==> src/rtl/simon_pkg.sv <==
// Shared constants, state encoding and tone helpers for the Simon audio stage.
package simon_pkg;

  localparam int unsigned F_LAMP0 = 415;
  localparam int unsigned F_LAMP1 = 310;
  localparam int unsigned F_LAMP2 = 252;
  localparam int unsigned F_LAMP3 = 209;
  localparam int unsigned F_BUZZ  = 42;

  typedef enum logic [1:0] {
    ST_IDLE,
    ST_LAMP,
    ST_LOSE,
    ST_JINGLE
  } state_t;

  // Clock cycles per half period of a square wave at freq_hz (truncating).
  function automatic int unsigned half_period(input int unsigned clk_hz,
                                              input int unsigned freq_hz);
    return clk_hz / (2 * freq_hz);
  endfunction

endpackage

==> src/rtl/tone_gen.sv <==
// Square-wave generator: starts high on restart, toggles every half_last+1 cycles.
module tone_gen #(
  parameter int HW = 20
) (
  input  logic          clk,
  input  logic          rst_n,
  input  logic          restart,
  input  logic          enable,
  input  logic [HW-1:0] half_last,
  output logic          spk
);

  logic [HW-1:0] cnt;

  // NOTE: asynchronous reset so the speaker goes silent the moment rst_n drops,
  // and non-blocking assignments so every flop samples pre-edge values.
  always_ff @(posedge clk or negedge rst_n) begin
    if (!rst_n) begin
      cnt <= '0;
      spk <= 1'b0;
    end else if (!enable) begin
      cnt <= '0;
      spk <= 1'b0;
    end else if (restart) begin
      cnt <= '0;
      spk <= 1'b1;
    end else if (cnt == half_last) begin
      cnt <= '0;
      spk <= ~spk;
    end else begin
      cnt <= cnt + 1'b1;
    end
  end

endmodule

==> src/rtl/simon_sound.sv <==
// Simon audio stage: lamp tones, one-shot loss buzz and high-score jingle on one pin.
module simon_sound
  import simon_pkg::*;
#(
  parameter int unsigned CLK_HZ  = 50_000_000,
  parameter int unsigned LOSE_MS = 1500,
  parameter int unsigned NOTE_MS = 150
) (
  input  logic       CLK,
  input  logic       RST_N,
  input  logic [1:0] LAMP,
  input  logic       LAMP_ENA,
  input  logic       LOSE,
  input  logic       HS,
  output logic       SPK,
  output logic       SPK_ACTIVE
);

  localparam int unsigned MS      = CLK_HZ / 1000;
  localparam int unsigned HALF_L0 = half_period(CLK_HZ, F_LAMP0);
  localparam int unsigned HALF_L1 = half_period(CLK_HZ, F_LAMP1);
  localparam int unsigned HALF_L2 = half_period(CLK_HZ, F_LAMP2);
  localparam int unsigned HALF_L3 = half_period(CLK_HZ, F_LAMP3);
  localparam int unsigned HALF_BZ = half_period(CLK_HZ, F_BUZZ);
  localparam int unsigned DUR_MAX = (LOSE_MS > NOTE_MS) ? LOSE_MS : NOTE_MS;

  localparam int HW = (HALF_BZ > 1) ? $clog2(HALF_BZ) : 1;
  localparam int PW = (MS > 1) ? $clog2(MS) : 1;
  localparam int DW = (DUR_MAX > 1) ? $clog2(DUR_MAX) : 1;

  // The tone generator is fed terminal counts (HALF-1), which always fit in HW bits.
  localparam logic [HW-1:0] LAST_L0 = HW'(HALF_L0 - 1);
  localparam logic [HW-1:0] LAST_L1 = HW'(HALF_L1 - 1);
  localparam logic [HW-1:0] LAST_L2 = HW'(HALF_L2 - 1);
  localparam logic [HW-1:0] LAST_L3 = HW'(HALF_L3 - 1);
  localparam logic [HW-1:0] LAST_BZ = HW'(HALF_BZ - 1);

  function automatic logic [HW-1:0] lamp_last(input logic [1:0] code);
    case (code)
      2'd0:    return LAST_L0;
      2'd1:    return LAST_L1;
      2'd2:    return LAST_L2;
      default: return LAST_L3;
    endcase
  endfunction

  state_t          state, next_state;
  logic            lose_q, hs_q;
  logic [1:0]      lamp_q;
  logic [PW-1:0]   pre_cnt;
  logic [DW-1:0]   ms_cnt;
  logic [1:0]      note, note_next;

  logic            lose_rise, hs_rise, busy, ms_tick, dur_done, dur_start;
  logic [DW-1:0]   dur_last;
  logic            tone_restart, tone_en;
  logic [HW-1:0]   tone_last;

  // NOTE: every signal gets a default at the top of the block so no path
  // through the case statements can leave one unassigned and infer a latch.
  always_comb begin
    lose_rise = LOSE & ~lose_q;
    hs_rise   = HS & ~hs_q;
    busy      = (state == ST_LOSE) || (state == ST_JINGLE);
    ms_tick   = busy && (pre_cnt == PW'(MS - 1));
    dur_last  = (state == ST_JINGLE) ? DW'(NOTE_MS - 1) : DW'(LOSE_MS - 1);
    dur_done  = ms_tick && (ms_cnt == dur_last);

    next_state = state;
    if (lose_rise) begin
      next_state = ST_LOSE;
    end else begin
      case (state)
        ST_IDLE:   if (hs_rise) next_state = ST_JINGLE;
                   else if (LAMP_ENA) next_state = ST_LAMP;
        ST_LAMP:   if (hs_rise) next_state = ST_JINGLE;
                   else if (!LAMP_ENA) next_state = ST_IDLE;
        ST_LOSE:   if (dur_done) next_state = ST_IDLE;
        ST_JINGLE: if (dur_done && note == 2'd3) next_state = ST_IDLE;
        default:   next_state = ST_IDLE;
      endcase
    end

    // A repeated LOSE edge restarts the buzz even though the state is unchanged.
    dur_start = lose_rise || (next_state == ST_JINGLE && state != ST_JINGLE);

    note_next = note;
    if (dur_start)                            note_next = 2'd0;
    else if (state == ST_JINGLE && dur_done)  note_next = note + 2'd1;

    tone_restart = dur_start
                || (next_state != state)
                || (state == ST_LAMP && next_state == ST_LAMP && LAMP != lamp_q)
                || (state == ST_JINGLE && next_state == ST_JINGLE && dur_done);
    tone_en = (next_state != ST_IDLE);

    tone_last = '0;
    case (next_state)
      ST_LAMP:   tone_last = lamp_last(LAMP);
      ST_LOSE:   tone_last = LAST_BZ;
      ST_JINGLE: tone_last = lamp_last(~note_next);  // notes run lamp 3 down to lamp 0
      default:   tone_last = '0;
    endcase
  end

  always_ff @(posedge CLK or negedge RST_N) begin
    if (!RST_N) begin
      state      <= ST_IDLE;
      lose_q     <= 1'b0;
      hs_q       <= 1'b0;
      lamp_q     <= 2'd0;
      SPK_ACTIVE <= 1'b0;
    end else begin
      state      <= next_state;
      lose_q     <= LOSE;
      hs_q       <= HS;
      lamp_q     <= LAMP;
      SPK_ACTIVE <= tone_en;
    end
  end

  always_ff @(posedge CLK or negedge RST_N) begin
    if (!RST_N) begin
      pre_cnt <= '0;
      ms_cnt  <= '0;
      note    <= 2'd0;
    end else begin
      note <= note_next;
      if (dur_start || !busy) begin
        pre_cnt <= '0;
        ms_cnt  <= '0;
      end else if (ms_tick) begin
        pre_cnt <= '0;
        ms_cnt  <= dur_done ? '0 : ms_cnt + 1'b1;
      end else begin
        pre_cnt <= pre_cnt + 1'b1;
      end
    end
  end

  tone_gen #(.HW(HW)) u_tone (
    .clk       (CLK),
    .rst_n     (RST_N),
    .restart   (tone_restart),
    .enable    (tone_en),
    .half_last (tone_last),
    .spk       (SPK)
  );

endmodule

==> config.mk <==
export PLATFORM = ihp-sg13g2
export DESIGN_NAME = simon_sound
export DESIGN_NICKNAME = d
export VERILOG_FILES = /design/src/rtl/simon_pkg.sv /design/src/rtl/tone_gen.sv /design/src/rtl/simon_sound.sv
export SDC_FILE = /design/constraint.sdc
export NUM_CORES = 1
export LEC_CHECK = 0
export BUFFER_PORTS_ARGS = -buffer_cell sg13g2_buf_2
export CAP_MARGIN = 20
export CORE_AREA = 25 25 169 172
export CTS_BUF_LIST = sg13g2_buf_16
export CTS_CLUSTER_DIAMETER = 30
export DETAILED_ROUTE_END_ITERATION = 16
export DIE_AREA = 0 0 194 197
export PLACE_DENSITY_LB_ADDON = 0.08
export SLEW_MARGIN = 20
export SYNTH_ARGS = -nofsm -noshare
export SYNTH_HDL_FRONTEND = slang
export SYNTH_HIERARCHICAL = 1
export SYNTH_SLANG_ARGS = --single-unit
==> constraint.sdc <==
create_clock -name CLK -period 2.3 [get_ports CLK]
set_input_delay 0.46 -clock CLK [delete_from_list [all_inputs] [get_ports CLK]]
set_output_delay 0.46 -clock CLK [all_outputs]
set_load 0.1 [all_outputs]
==> ihp-sg13g2_excerpts/config.mk <==
# Some lines of ihp-sg13g2/config.mk
# A value set with ?= is a default, which the design's own settings replace.
export DONT_USE_CELLS += \
sg13g2_lgcp_1 \
sg13g2_sighold \
sg13g2_slgcp_1 \
sg13g2_dfrbp_2
export IO_PLACER_V ?= Metal2
export IO_PLACER_H ?= Metal3
export CORE_MARGIN ?= 17.5
export PLACE_DENSITY ?= 0.65
export MIN_ROUTING_LAYER    ?= Metal2
export MAX_ROUTING_LAYER    ?= Metal5
==> ihp-sg13g2_excerpts/tech.lef <==
# Some lines of ihp-sg13g2/lef/sg13g2_tech.lef
LAYER Metal2
  TYPE ROUTING ;
  DIRECTION VERTICAL ;
  PITCH 0.48 ;
  WIDTH 0.20 ;
END Metal2
LAYER Metal3
  TYPE ROUTING ;
  DIRECTION HORIZONTAL ;
  PITCH 0.42 ;
  WIDTH 0.20 ;
END Metal3
LAYER Metal4
  TYPE ROUTING ;
  DIRECTION VERTICAL ;
  PITCH 0.48 ;
  WIDTH 0.20 ;
END Metal4
LAYER Metal5
  TYPE ROUTING ;
  DIRECTION HORIZONTAL ;
  PITCH 0.42 ;
  WIDTH 0.20 ;
END Metal5
# Some lines of ihp-sg13g2/lef/sg13g2_stdcell.lef
SITE CoreSite
  CLASS CORE ;
  SIZE 0.48 BY 3.78 ;
END CoreSite
==> ihp-sg13g2_excerpts/setRC.tcl <==
# Some lines of ihp-sg13g2/setRC.tcl
# kohm/um and pF/um, for estimates until the routed wires are extracted.
set_layer_rc -layer Metal2 -resistance 2.53519E-03 -capacitance 1.69121E-04
set_layer_rc -layer Metal3 -resistance 1.54329E-03 -capacitance 1.82832E-04
set_layer_rc -layer Metal4 -resistance 6.31424E-04 -capacitance 1.66454E-04
set_layer_rc -layer Metal5 -resistance 6.84051E-04 -capacitance 8.57431E-05
set_wire_rc -signal -resistance 2.07259E-03 -capacitance 1.73072E-04
set_wire_rc -clock -resistance 2.48603E-03 -capacitance 1.44812E-04
==> ihp-sg13g2_excerpts/cells.lib <==
/* Excerpt of the cell library that the flow read, with its values unchanged. It holds, for a
   selection of cell families, the type with the most instances after synthesis (run 1). It also
   covers part of the worst setup path after synthesis (run 1). Some of that path's arcs have their
   delay table, in full. Further tables are examples, with their first few index points only.
   Everything else is left out. */
/* ihp-sg13g2/lib/sg13g2_stdcell_typ_1p20V_25C.lib */
library (sg13g2_stdcell_typ_1p20V_25C) {
  delay_model : table_lookup;
  capacitive_load_unit (1,pf);
  leakage_power_unit : "1pW";
  time_unit : "1ns";
  voltage_unit : "1V";
  input_threshold_pct_fall : 50;
  input_threshold_pct_rise : 50;
  nom_temperature : 25;
  nom_voltage : 1.2;
  output_threshold_pct_fall : 50;
  output_threshold_pct_rise : 50;
  slew_lower_threshold_pct_fall : 20;
  slew_lower_threshold_pct_rise : 20;
  slew_upper_threshold_pct_fall : 80;
  slew_upper_threshold_pct_rise : 80;
  operating_conditions (sg13g2_stdcell_typ_1p20V_25C) {
    process : 1;
    temperature : 25;
    voltage : 1.2;
  }
  lu_table_template (TIMING_DELAY_7x7ds1) {
    variable_1 : input_net_transition;
    variable_2 : total_output_net_capacitance;
  }
  power_lut_template (passive_POWER_7x1ds1) {
    variable_1 : input_transition_time;
  }
  cell (sg13g2_dfrbpq_1) {
    area : 48.9888;
    cell_leakage_power : 510.516;
    pin (Q) {
      direction : "output";
      function : "IQ";
    }
    pin (CLK) {
      direction : "input";
      capacitance : 0.00276968;
      internal_power () {
        rise_power (passive_POWER_7x1ds1) {
          index_1 ("0.0186, 0.0966");
          values ( \
            "0.0110468, 0.0106605" \
          );
        }
      }
    }
    pin (D) {
      direction : "input";
      capacitance : 0.00141962;
    }
    pin (RESET_B) {
      direction : "input";
      capacitance : 0.00508666;
    }
    ff (IQ,IQN) {
      clear : "RESET_B'";
      clocked_on : "CLK";
      next_state : "D";
    }
  }
  cell (sg13g2_inv_1) {
    area : 5.4432;
    pin (Y) {
      direction : "output";
      function : "!(A)";
      timing () {
        related_pin : "A";
        timing_sense : negative_unate;
        timing_type : combinational;
        cell_rise (TIMING_DELAY_7x7ds1) {
          index_1 ("0.0186, 0.0966, 0.174, 0.3294, 0.6408, 1.263, 2.5074");
          index_2 ("0.001, 0.0234, 0.039, 0.0648, 0.108, 0.18, 0.3");
          values ( \
            "0.0205647, 0.0848969, 0.128137, 0.199515, 0.318905, 0.518173, 0.849492", \
            "0.0398334, 0.127379, 0.172342, 0.243951, 0.363448, 0.563548, 0.894211", \
            "0.0494593, 0.16103, 0.211237, 0.285953, 0.405855, 0.604919, 0.93662", \
            "0.06145, 0.213087, 0.276414, 0.363301, 0.491278, 0.693125, 1.02497", \
            "0.0755205, 0.288689, 0.374069, 0.487653, 0.64212, 0.86334, 1.20383", \
            "0.0904964, 0.386189, 0.508826, 0.663145, 0.869187, 1.1435, 1.52963", \
            "0.103076, 0.507299, 0.680755, 0.904929, 1.19043, 1.56201, 2.05537" \
          );
        }
      }
    }
    pin (A) {
      direction : "input";
      capacitance : 0.00286745;
    }
  }
  cell (sg13g2_nand3_1) {
    area : 9.072;
    pin (Y) {
      direction : "output";
      function : "!(A*B*C)";
      timing () {
        related_pin : "C";
        timing_sense : negative_unate;
        timing_type : combinational;
        cell_fall (TIMING_DELAY_7x7ds1) {
          index_1 ("0.0186, 0.0966, 0.174, 0.3294, 0.6408, 1.263, 2.5074");
          index_2 ("0.001, 0.0234, 0.039, 0.0648, 0.108, 0.18, 0.3");
          values ( \
            "0.0571511, 0.192513, 0.285443, 0.439264, 0.696317, 1.12471, 1.839", \
            "0.0828929, 0.223763, 0.317191, 0.471129, 0.728545, 1.15743, 1.87152", \
            "0.099889, 0.250183, 0.344842, 0.499122, 0.756678, 1.18554, 1.8998", \
            "0.123249, 0.295429, 0.395541, 0.55316, 0.811579, 1.24064, 1.95658", \
            "0.153729, 0.37037, 0.482429, 0.65214, 0.919915, 1.35218, 2.06685", \
            "0.191117, 0.4857, 0.621321, 0.817591, 1.11162, 1.56554, 2.29138", \
            "0.248953, 0.650458, 0.832689, 1.07665, 1.42319, 1.93123, 2.70611" \
          );
        }
      }
    }
    pin (A) {
      direction : "input";
      capacitance : 0.00287977;
    }
    pin (B) {
      direction : "input";
      capacitance : 0.00300949;
    }
    pin (C) {
      direction : "input";
      capacitance : 0.00297917;
    }
  }
  cell (sg13g2_nor2_1) {
    area : 7.2576;
    cell_leakage_power : 82.9235;
    pin (Y) {
      direction : "output";
      function : "!(A+B)";
    }
    pin (A) {
      direction : "input";
      capacitance : 0.00304068;
    }
    pin (B) {
      direction : "input";
      capacitance : 0.00291906;
    }
  }
  cell (sg13g2_nor2b_1) {
    area : 9.072;
    pin (Y) {
      direction : "output";
      function : "!(A+!B_N)";
      timing () {
        related_pin : "B_N";
        timing_sense : positive_unate;
        timing_type : combinational;
        cell_fall (TIMING_DELAY_7x7ds1) {
          index_1 ("0.0186, 0.0966, 0.174, 0.3294, 0.6408, 1.263, 2.5074");
          index_2 ("0.001, 0.0234, 0.039, 0.0648, 0.108, 0.18, 0.3");
          values ( \
            "0.0589287, 0.112919, 0.147915, 0.205441, 0.3015, 0.46138, 0.72774", \
            "0.0923238, 0.147495, 0.182569, 0.240117, 0.336242, 0.49602, 0.762228", \
            "0.113054, 0.169206, 0.204346, 0.261917, 0.358008, 0.517771, 0.78403", \
            "0.141796, 0.200574, 0.23575, 0.293502, 0.38953, 0.549345, 0.81555", \
            "0.180153, 0.243676, 0.279303, 0.336598, 0.432651, 0.592597, 0.858562", \
            "0.227179, 0.300972, 0.337455, 0.394904, 0.490573, 0.650177, 0.915576", \
            "0.280666, 0.371576, 0.412031, 0.471462, 0.567971, 0.728887, 0.994759" \
          );
        }
      }
    }
    pin (A) {
      direction : "input";
      capacitance : 0.00292348;
    }
    pin (B_N) {
      direction : "input";
      capacitance : 0.00226593;
    }
  }
  cell (sg13g2_xor2_1) {
    area : 14.5152;
    cell_leakage_power : 184.817;
    pin (X) {
      direction : "output";
      function : "(A^B)";
    }
    pin (A) {
      direction : "input";
      capacitance : 0.00574527;
    }
    pin (B) {
      direction : "input";
      capacitance : 0.00513561;
    }
  }
}
* Cells and area after synthesis (run 1), for the excerpt's cell types
** Cells by type
- nor2_1 :: number 62, area 450.0 um2
- dfrbpq_1 :: number 57, area 2792.4 um2
- xor2_1 :: number 48, area 696.7 um2
- nand3_1 :: number 15, area 136.1 um2
- inv_1 :: number 8, area 43.5 um2
- nor2b_1 :: number 5, area 45.4 um2
- other types (30) :: number 150, area 1690.9 um2
- all cells :: number 345, area 5854.9 um2

* Cell delays on the worst setup path before layout (run 1)
OpenSTA, ideal clock, no wires.
** Launch
- Kind :: in2reg
- Input arrival :: 0.4600 ns
** Arcs
- nor2b_1 :: timing arc B_N->Y, transitions fall->fall, input slew 0.0000 ns, fanout 3, output load 0.0089 pF, cell delay 0.0700 ns
- a21o_1 :: timing arc A2->X, transitions fall->fall, input slew 0.0409 ns, fanout 4, output load 0.0140 pF, cell delay 0.1471 ns
- nor2_1 :: timing arc B->Y, transitions fall->rise, input slew 0.0595 ns, fanout 2, output load 0.0062 pF, cell delay 0.0796 ns
- nand3_1 :: timing arc C->Y, transitions rise->fall, input slew 0.0760 ns, fanout 2, output load 0.0054 pF, cell delay 0.1037 ns
- and2_1 :: timing arc B->X, transitions fall->fall, input slew 0.0812 ns, fanout 3, output load 0.0088 pF, cell delay 0.1103 ns
- inv_1 :: timing arc A->Y, transitions fall->rise, input slew 0.0392 ns, fanout 4, output load 0.0106 pF, cell delay 0.0558 ns
- nand3_1 :: timing arc C->Y, transitions rise->fall, input slew 0.0540 ns, fanout 1, output load 0.0030 pF, cell delay 0.0812 ns
- a21oi_1 :: timing arc A2->Y, transitions fall->rise, input slew 0.0551 ns, fanout 2, output load 0.0104 pF, cell delay 0.1245 ns
- xor2_1 :: timing arc B->X, transitions rise->fall, input slew 0.1143 ns, fanout 1, output load 0.0030 pF, cell delay 0.0827 ns
- nor4_1 :: timing arc A->Y, transitions fall->rise, input slew 0.0557 ns, fanout 1, output load 0.0031 pF, cell delay 0.1530 ns
- nand3_1 :: timing arc C->Y, transitions rise->fall, input slew 0.1181 ns, fanout 3, output load 0.0083 pF, cell delay 0.1342 ns
- o21ai_1 :: timing arc A2->Y, transitions fall->rise, input slew 0.1050 ns, fanout 2, output load 0.0174 pF, cell delay 0.2115 ns
- buf_8 :: timing arc A->X, transitions rise->rise, input slew 0.2092 ns, fanout 10, output load 0.0301 pF, cell delay 0.1384 ns
- nor2_1 :: timing arc A->Y, transitions rise->fall, input slew 0.0371 ns, fanout 1, output load 0.0014 pF, cell delay 0.0324 ns
** End of the path
- Arrival time :: 1.9843 ns
- Data required time :: 2.1814 ns
- Slack :: 0.1972 ns

==> results of run 1 <==
metal layers:
metal   global-route usage  wire length [um]  up-vias
Metal1                   -                 -     1395
Metal2              0.0992              6150     1111
Metal3              0.0591              4130        6
Metal4                   0                32        0
Metal5                   0                 0        -
area by class of cell:
type                            count  share of cell area
Clock buffer                       17               0.105
Inverter                           11             0.00937
Sequential cell                    57               0.380
Multi-Input combinational cell    267               0.403
Timing Repair Buffer               86              0.0947
Clock inverter                      7             0.00518
Tie cell                            3             0.00296
worst max path at each step:
| stage | end | slack [ns] | depth (start not counted) |
|---|---|---|---|
| after CTS | u_tone/cnt[15] | 0.003 | 15 |
| after global routing | u_tone/cnt[16] | -0.14 | 16 |
| final | u_tone/cnt[16] | 0.07 | 14 |
| after detailed placement | u_tone/cnt[15] | -0.03 | 14 |
| after global placement | u_tone/cnt[16] | -0.04 | 16 |
| after floorplan | u_tone/cnt[1] | 0.20 | 14 |
where the power goes:
group / internal (uW) / switching (uW)
Clock: 1070 / 397
Combinational: 67.8 / 74.0
Sequential: 1420 / 39.5
metrics by stage:
step,hold WS [ns],total power [uW]
after floorplan,0.269,1540
after global placement,0.317,1600
after detailed placement,0.319,1600
after CTS,0.327,3090
after global routing,0.333,3160
final,0.321,3070
cell families after synthesis:
logic type / count (synthesis) / synth area share
simple gates: 173 / 0.267
xor+xnor: 68 / 0.169
flops: 57 / 0.477
compound gates: 24 / 0.0449
buf+inv: 20 / 0.0350
mux: 2 / 0.00620
other cells: 1 / 0.00124
worst max-delay path, stage by stage, from the launching register on:
cell	delay, ns
dfrbpq_1	0.17
or2_1	0.11
or4_1	0.26
nor4_2	0.20
nand3_1	0.14
a221oi_1	0.25
nor4_1	0.09
nand2b_2	0.14
xor2_1	0.11
nor4_2	0.14
nand2_1	0.09
o21ai_1	0.13
buf_2	0.13
buf_8	0.09
nor2_1	0.04
timing repair:
| action | 4_1_cts | 5_1_grt |
|---|---|---|
| pin swaps | 7 | 16 |
| gates cloned | 0 | 0 |
| resized for setup | 3 | 20 |
| hold buffers | 0 | 0 |
| setup buffers | 1 | 2 |
| setup endpoints to repair | 19 | 21 |
cells in the final DEF (no fill, tap or decap), drive strengths merged, types with 7 or more instances in the layout:
cell type,instances
a21oi,8
and2,13
and3,8
and4,8
buf,103
dfrbpq,57
inv,18
nand2,28
nand2b,7
nand3,15
nand4,9
nor2,62
nor4,9
xnor2,20
xor2,48
state kept, by name (all words and copies together), names as in the netlist:
register,flops
hs_q,1
u_tone/spk,1
ms_cnt,11
lose_q,1
lamp_q,2
SPK_ACTIVE,1
pre_cnt,16
state,2
u_tone/cnt,20
note,2
==> impl_metrics.tcl, run 1 <==
set metrics [dict create \
    tightest_slew_ns 0.282 \
    finClkSkew_ns 0.0139 \
    fill_cells 1353 \
    ys_top_cells_by_area "dfrbpq_1 (48%), xor2_1 (12%), nor2_1 (7.7%)" \
    hold_start "pre_cnt[1]" \
    area.sequential_mm2 0.00279 \
    status "finished with violations" \
    fin_ws_ns 0.0735 \
    wirelength_um 10300 \
    reg2reg_slack_ns 0.07 \
    setup_viol 0 \
    synth_top_area_share 0.477 \
    antenna_found_initial 0 \
    final_util 0.357 \
    period_share 0.968 \
    multi_input_area_mm2 0.00296 \
    dr.pass1.iters 4 \
    worstSkewPairLatency_ns 0.22 \
    powerDensity_mw_per_mm2 417 \
    ant_nets 0 \
    min_path_cells 2 \
    r2r_cells 14 \
    synth_warnings 4 \
    post-dp-hpwl_um 7840 \
    rows 38 \
    crit_type "reg2reg" \
    grt_max_degree 17 \
    drive_gt1_frac 0.145 \
    place_area_mm2 0.00640 \
    layout_min_cycle_time_ns 2.23 \
    ys_types 36 \
    place_ws_ns -0.0318 \
    worst_setup_path_start_kind "flip-flop" \
    grt_setup_unrepaired "true" \
    reg2reg_from "ms_cnt[1]" \
    timing.fmax_mhz 449 \
    drv_cap 0 \
    clk_pin_slew_ns 0.02 \
    crit_fanout 8 \
    vias_per_cell 5.61 \
    cts_buffers 17 \
    drc 0 \
    cts_root_buffer "buf_16" \
    power.leakage_uw 0.865 \
    ir_worst_vdd_mv 9.94 \
    grt_pass1_vias 2709 \
    drv_fanout 1 \
    cts_buffer_depth 2 \
    synth_commonest_cells "nor2_1 (62), dfrbpq_1 (57), xor2_1 (48), nand2_1 (27), xnor2_1 (20)" \
    timing.rr.end "u_tone/cnt[16]" \
    grt_pass1_wl_um 16700 \
    grt-ovfl-total 0 \
    post_drt_wl_per_cell_um 23.0 \
    setup_tns_ns 0 \
    diodes 0 \
    fp.dieW_um 194 \
    yosysTopAreaCell "dfrbpq_1" \
    cts.sinks 57 \
    start_util 0.284 \
    die_y_um 197 \
    endpoint_kind "flip-flop" \
    die_area_mm2 0.0382 \
    placed_cells 421 \
    cts_tree "built" \
    gp_congestion 0.431 \
    drv_slew 0 \
    syn_area_mm2 0.00586 \
    synth_flop_cell "dfrbpq_1" \
    final_hold_viol_count 0 \
    area_delta_synth_final_pct 25.6 \
    synth_seq_area_share 0.477 \
    taps 0 \
    finalNonFillerCells 448 \
    vias 2512 \
    drtIter0Drc 104 \
    cts_htree_levels 4 \
    finalInstanceArea_mm2 0.00736 \
    grt_use_total 0.0386 \
    synth.most_common_cell "nor2_1" \
    max_slew_margin 0.888 \
    ios 9 \
    whs_endpoint "pre_cnt[1]" \
    io_buffers 8 \
    synth_seq_cells 57 \
    synthCells 345 \
    hold_path.class "reg2reg" \
    cp_data_required_time_ns 2.39 \
    violations "fanout limit" \
    arrival_ns 2.32 \
    coreArea_mm2 0.0206 \
    syn_avg_cell_area_um2 17.0 \
    crit_path_start "ms_cnt[1]" \
    nets 450 \
]
(Power assumes the default switching activity.)
==> run 2, diff against run 1 <==
- RECOVER_POWER: unset -> 100
- clock period: 2.3 -> 1.85 ns (I/O delays scaled with it)
==> impl_metrics.tcl, run 2 (same netlist as run 1, synthesis figures left out) <==
set metrics [dict create \
    cp_data_required_time_ns 1.94 \
    grt-ovfl-total 0 \
    finalNonFillerCells 472 \
    die_y_um 197 \
    cts_buffer_depth 2 \
    clk_pin_slew_ns 0.02 \
    tightest_slew_ns 0.447 \
    post_drt_wl_per_cell_um 22.7 \
    gp_congestion 0.427 \
    drtIter0Drc 101 \
    vias 2616 \
    cts_htree_levels 4 \
    final_hold_viol_count 0 \
    reg.largest.list "u_tone/cnt x20, pre_cnt x16, ms_cnt x11" \
    drc 0 \
    grt_max_degree 17 \
    diodes 0 \
    arrival_ns 2.28 \
    area_delta_synth_final_pct 29.2 \
    clkPwrFrac 0.480 \
    worstSkewPairLatency_ns 0.21 \
    finClkSkew_ns 0.00340 \
    grt_pass1_vias 2804 \
    drv_fanout 1 \
    grt_setup_unrepaired "true" \
    power_frac_seq 0.471 \
    wirelength_um 10700 \
    largest_register "u_tone/cnt" \
    die_area_mm2 0.0382 \
    whs_endpoint "hs_q" \
    hold_path.class "in2reg" \
    combPwrFrac 0.049 \
    hold_start "HS" \
    reg2reg_slack_ns -0.34 \
    cts_root_buffer "buf_16" \
    grt_use_total 0.0409 \
    reg2reg_from "ms_cnt[1]" \
    final_cell_mix "buf_1 (92), dfrbpq_1 (51), nor2_1 (48), xor2_1 (48), nand2_1 (26)" \
    fp.dieW_um 194 \
    p_int_uw 3180 \
    worst_setup_path_start_kind "flip-flop" \
    placed_cells 441 \
    post-dp-hpwl_um 8120 \
    r2r_cells 16 \
    finalInstanceArea_mm2 0.00757 \
    cts.sinks 57 \
    nets 474 \
    crit_slowest_cell "or4_1" \
    drv_cap 0 \
    crit_type "reg2reg" \
    endpoint_kind "flip-flop" \
    powerDensity_mw_per_mm2 506 \
    power.leakage_uw 0.852 \
    min_path_cells 1 \
    final_util 0.367 \
    ios 9 \
    drv_slew 0 \
    status "finished with violations" \
    cts_tree "built" \
    cts_buffers 17 \
    taps 0 \
    rows 38 \
    coreArea_mm2 0.0206 \
    final_common_cell "buf_1" \
    timing.fmax_mhz 457 \
    place_area_mm2 0.00656 \
    grt_pass1_wl_um 17600 \
    setup_viol 21 \
    largest_reg_flops 20 \
    fin_ws_ns -0.340 \
    antenna_found_initial 0 \
    critical-path-max-stage-delay_ns 0.24 \
    period_share 1.18 \
    ant_nets 0 \
    io_buffers 8 \
    switching_share 0.168 \
    vias_per_cell 5.54 \
    crit_fanout 8 \
    path_cells "or2_1 > or4_1 > buf_1 > a21oi_2 > and2_1 > a21o_1 > buf_1 > a21o_1 > a22oi_1 > xor2_1 > nor4_1 > nand3_1 > o21ai_1 > buf_2 > buf_8 > nor2_1" \
    timing.rr.end "u_tone/cnt[4]" \
    ir_worst_vdd_mv 10.3 \
    drive_gt1_frac 0.167 \
    max_slew_margin 0.822 \
    dr.pass1.iters 4 \
    violations "fanout limit, setup timing" \
    power.switching_uw 644 \
    layout_min_cycle_time_ns 2.19 \
    holdBufCountCts 0 \
    start_util 0.284 \
]
==> run 2: timing repair <==
item | 4_1_cts | 5_1_grt
gates resized for setup | 22 | 15
endpoints found under the hold margin | 0 | 0
endpoints found under the setup margin | 21 | 21
setup buffers | 4 | 6
pin swaps | 28 | 15
==> run 2: critical path, delay by kind of cell, from the launching register on <==
family,cells,cell delay [ns]
AOI/OAI and AO/OA,5,0.59
xor gates and xnor gates,1,0.11
buffers and inverters,4,0.46
DFF,1,0.18
and+or+nand+nor,6,0.73
==> run 2: power by group through the flow <==
stage / Sequential [uW] / Clock [uW] / Combinational [uW]
after global routing: 1810 / 1930 / 213
final: 1800 / 1840 / 188
after floorplan: 1820 / 0 / 101
after CTS: 1800 / 1870 / 194
after detailed placement: 1820 / 0 / 188
after global placement: 1820 / 0 / 186
==> run 2: through the flow <==
| stage | worst slack [ns] | hold slack (ns) | TNS, ns | total power [uW] |
|---|---|---|---|---|
| after floorplan | -0.193 | 0.269 | -3.97 | 1920 |
| after global placement | -0.504 | 0.345 | -10.29 | 2000 |
| after detailed placement | -0.499 | 0.343 | -10.13 | 2000 |
| after CTS | -0.381 | 0.234 | -7.82 | 3870 |
| after global routing | -0.546 | 0.240 | -11.15 | 3950 |
| final | -0.340 | 0.255 | -6.99 | 3830 |
==> run 2: per-layer routing <==
metal	GRT usage	wire length [um]
Metal2	0.106	6400
Metal3	0.0622	4220
Metal4	0	79
Metal5	0	0
==> run 2: final cells by class <==
| type | count | area (um2) |
|---|---|---|
| Timing Repair Buffer | 110 | 889 |
| Clock inverter | 7 | 38.1 |
| Multi-Input combinational cell | 267 | 2970 |
| Tie cell | 3 | 21.8 |
| Clock buffer | 17 | 771 |
| Sequential cell | 57 | 2800 |
| Inverter | 11 | 72.6 |
| Fill cell | 1356 | 13000 |
==> run 2: how the worst max path moves through the flow <==
stage / start / end / slack, ns / depth (start not counted)
after floorplan: ms_cnt[1] / u_tone/cnt[1] / -0.19 / 13
after global placement: pre_cnt[15] / u_tone/cnt[0] / -0.50 / 17
after detailed placement: pre_cnt[15] / u_tone/cnt[3] / -0.50 / 17
after CTS: pre_cnt[7] / u_tone/cnt[4] / -0.38 / 15
after global routing: ms_cnt[5] / u_tone/cnt[5] / -0.55 / 15
final: ms_cnt[1] / u_tone/cnt[4] / -0.34 / 16
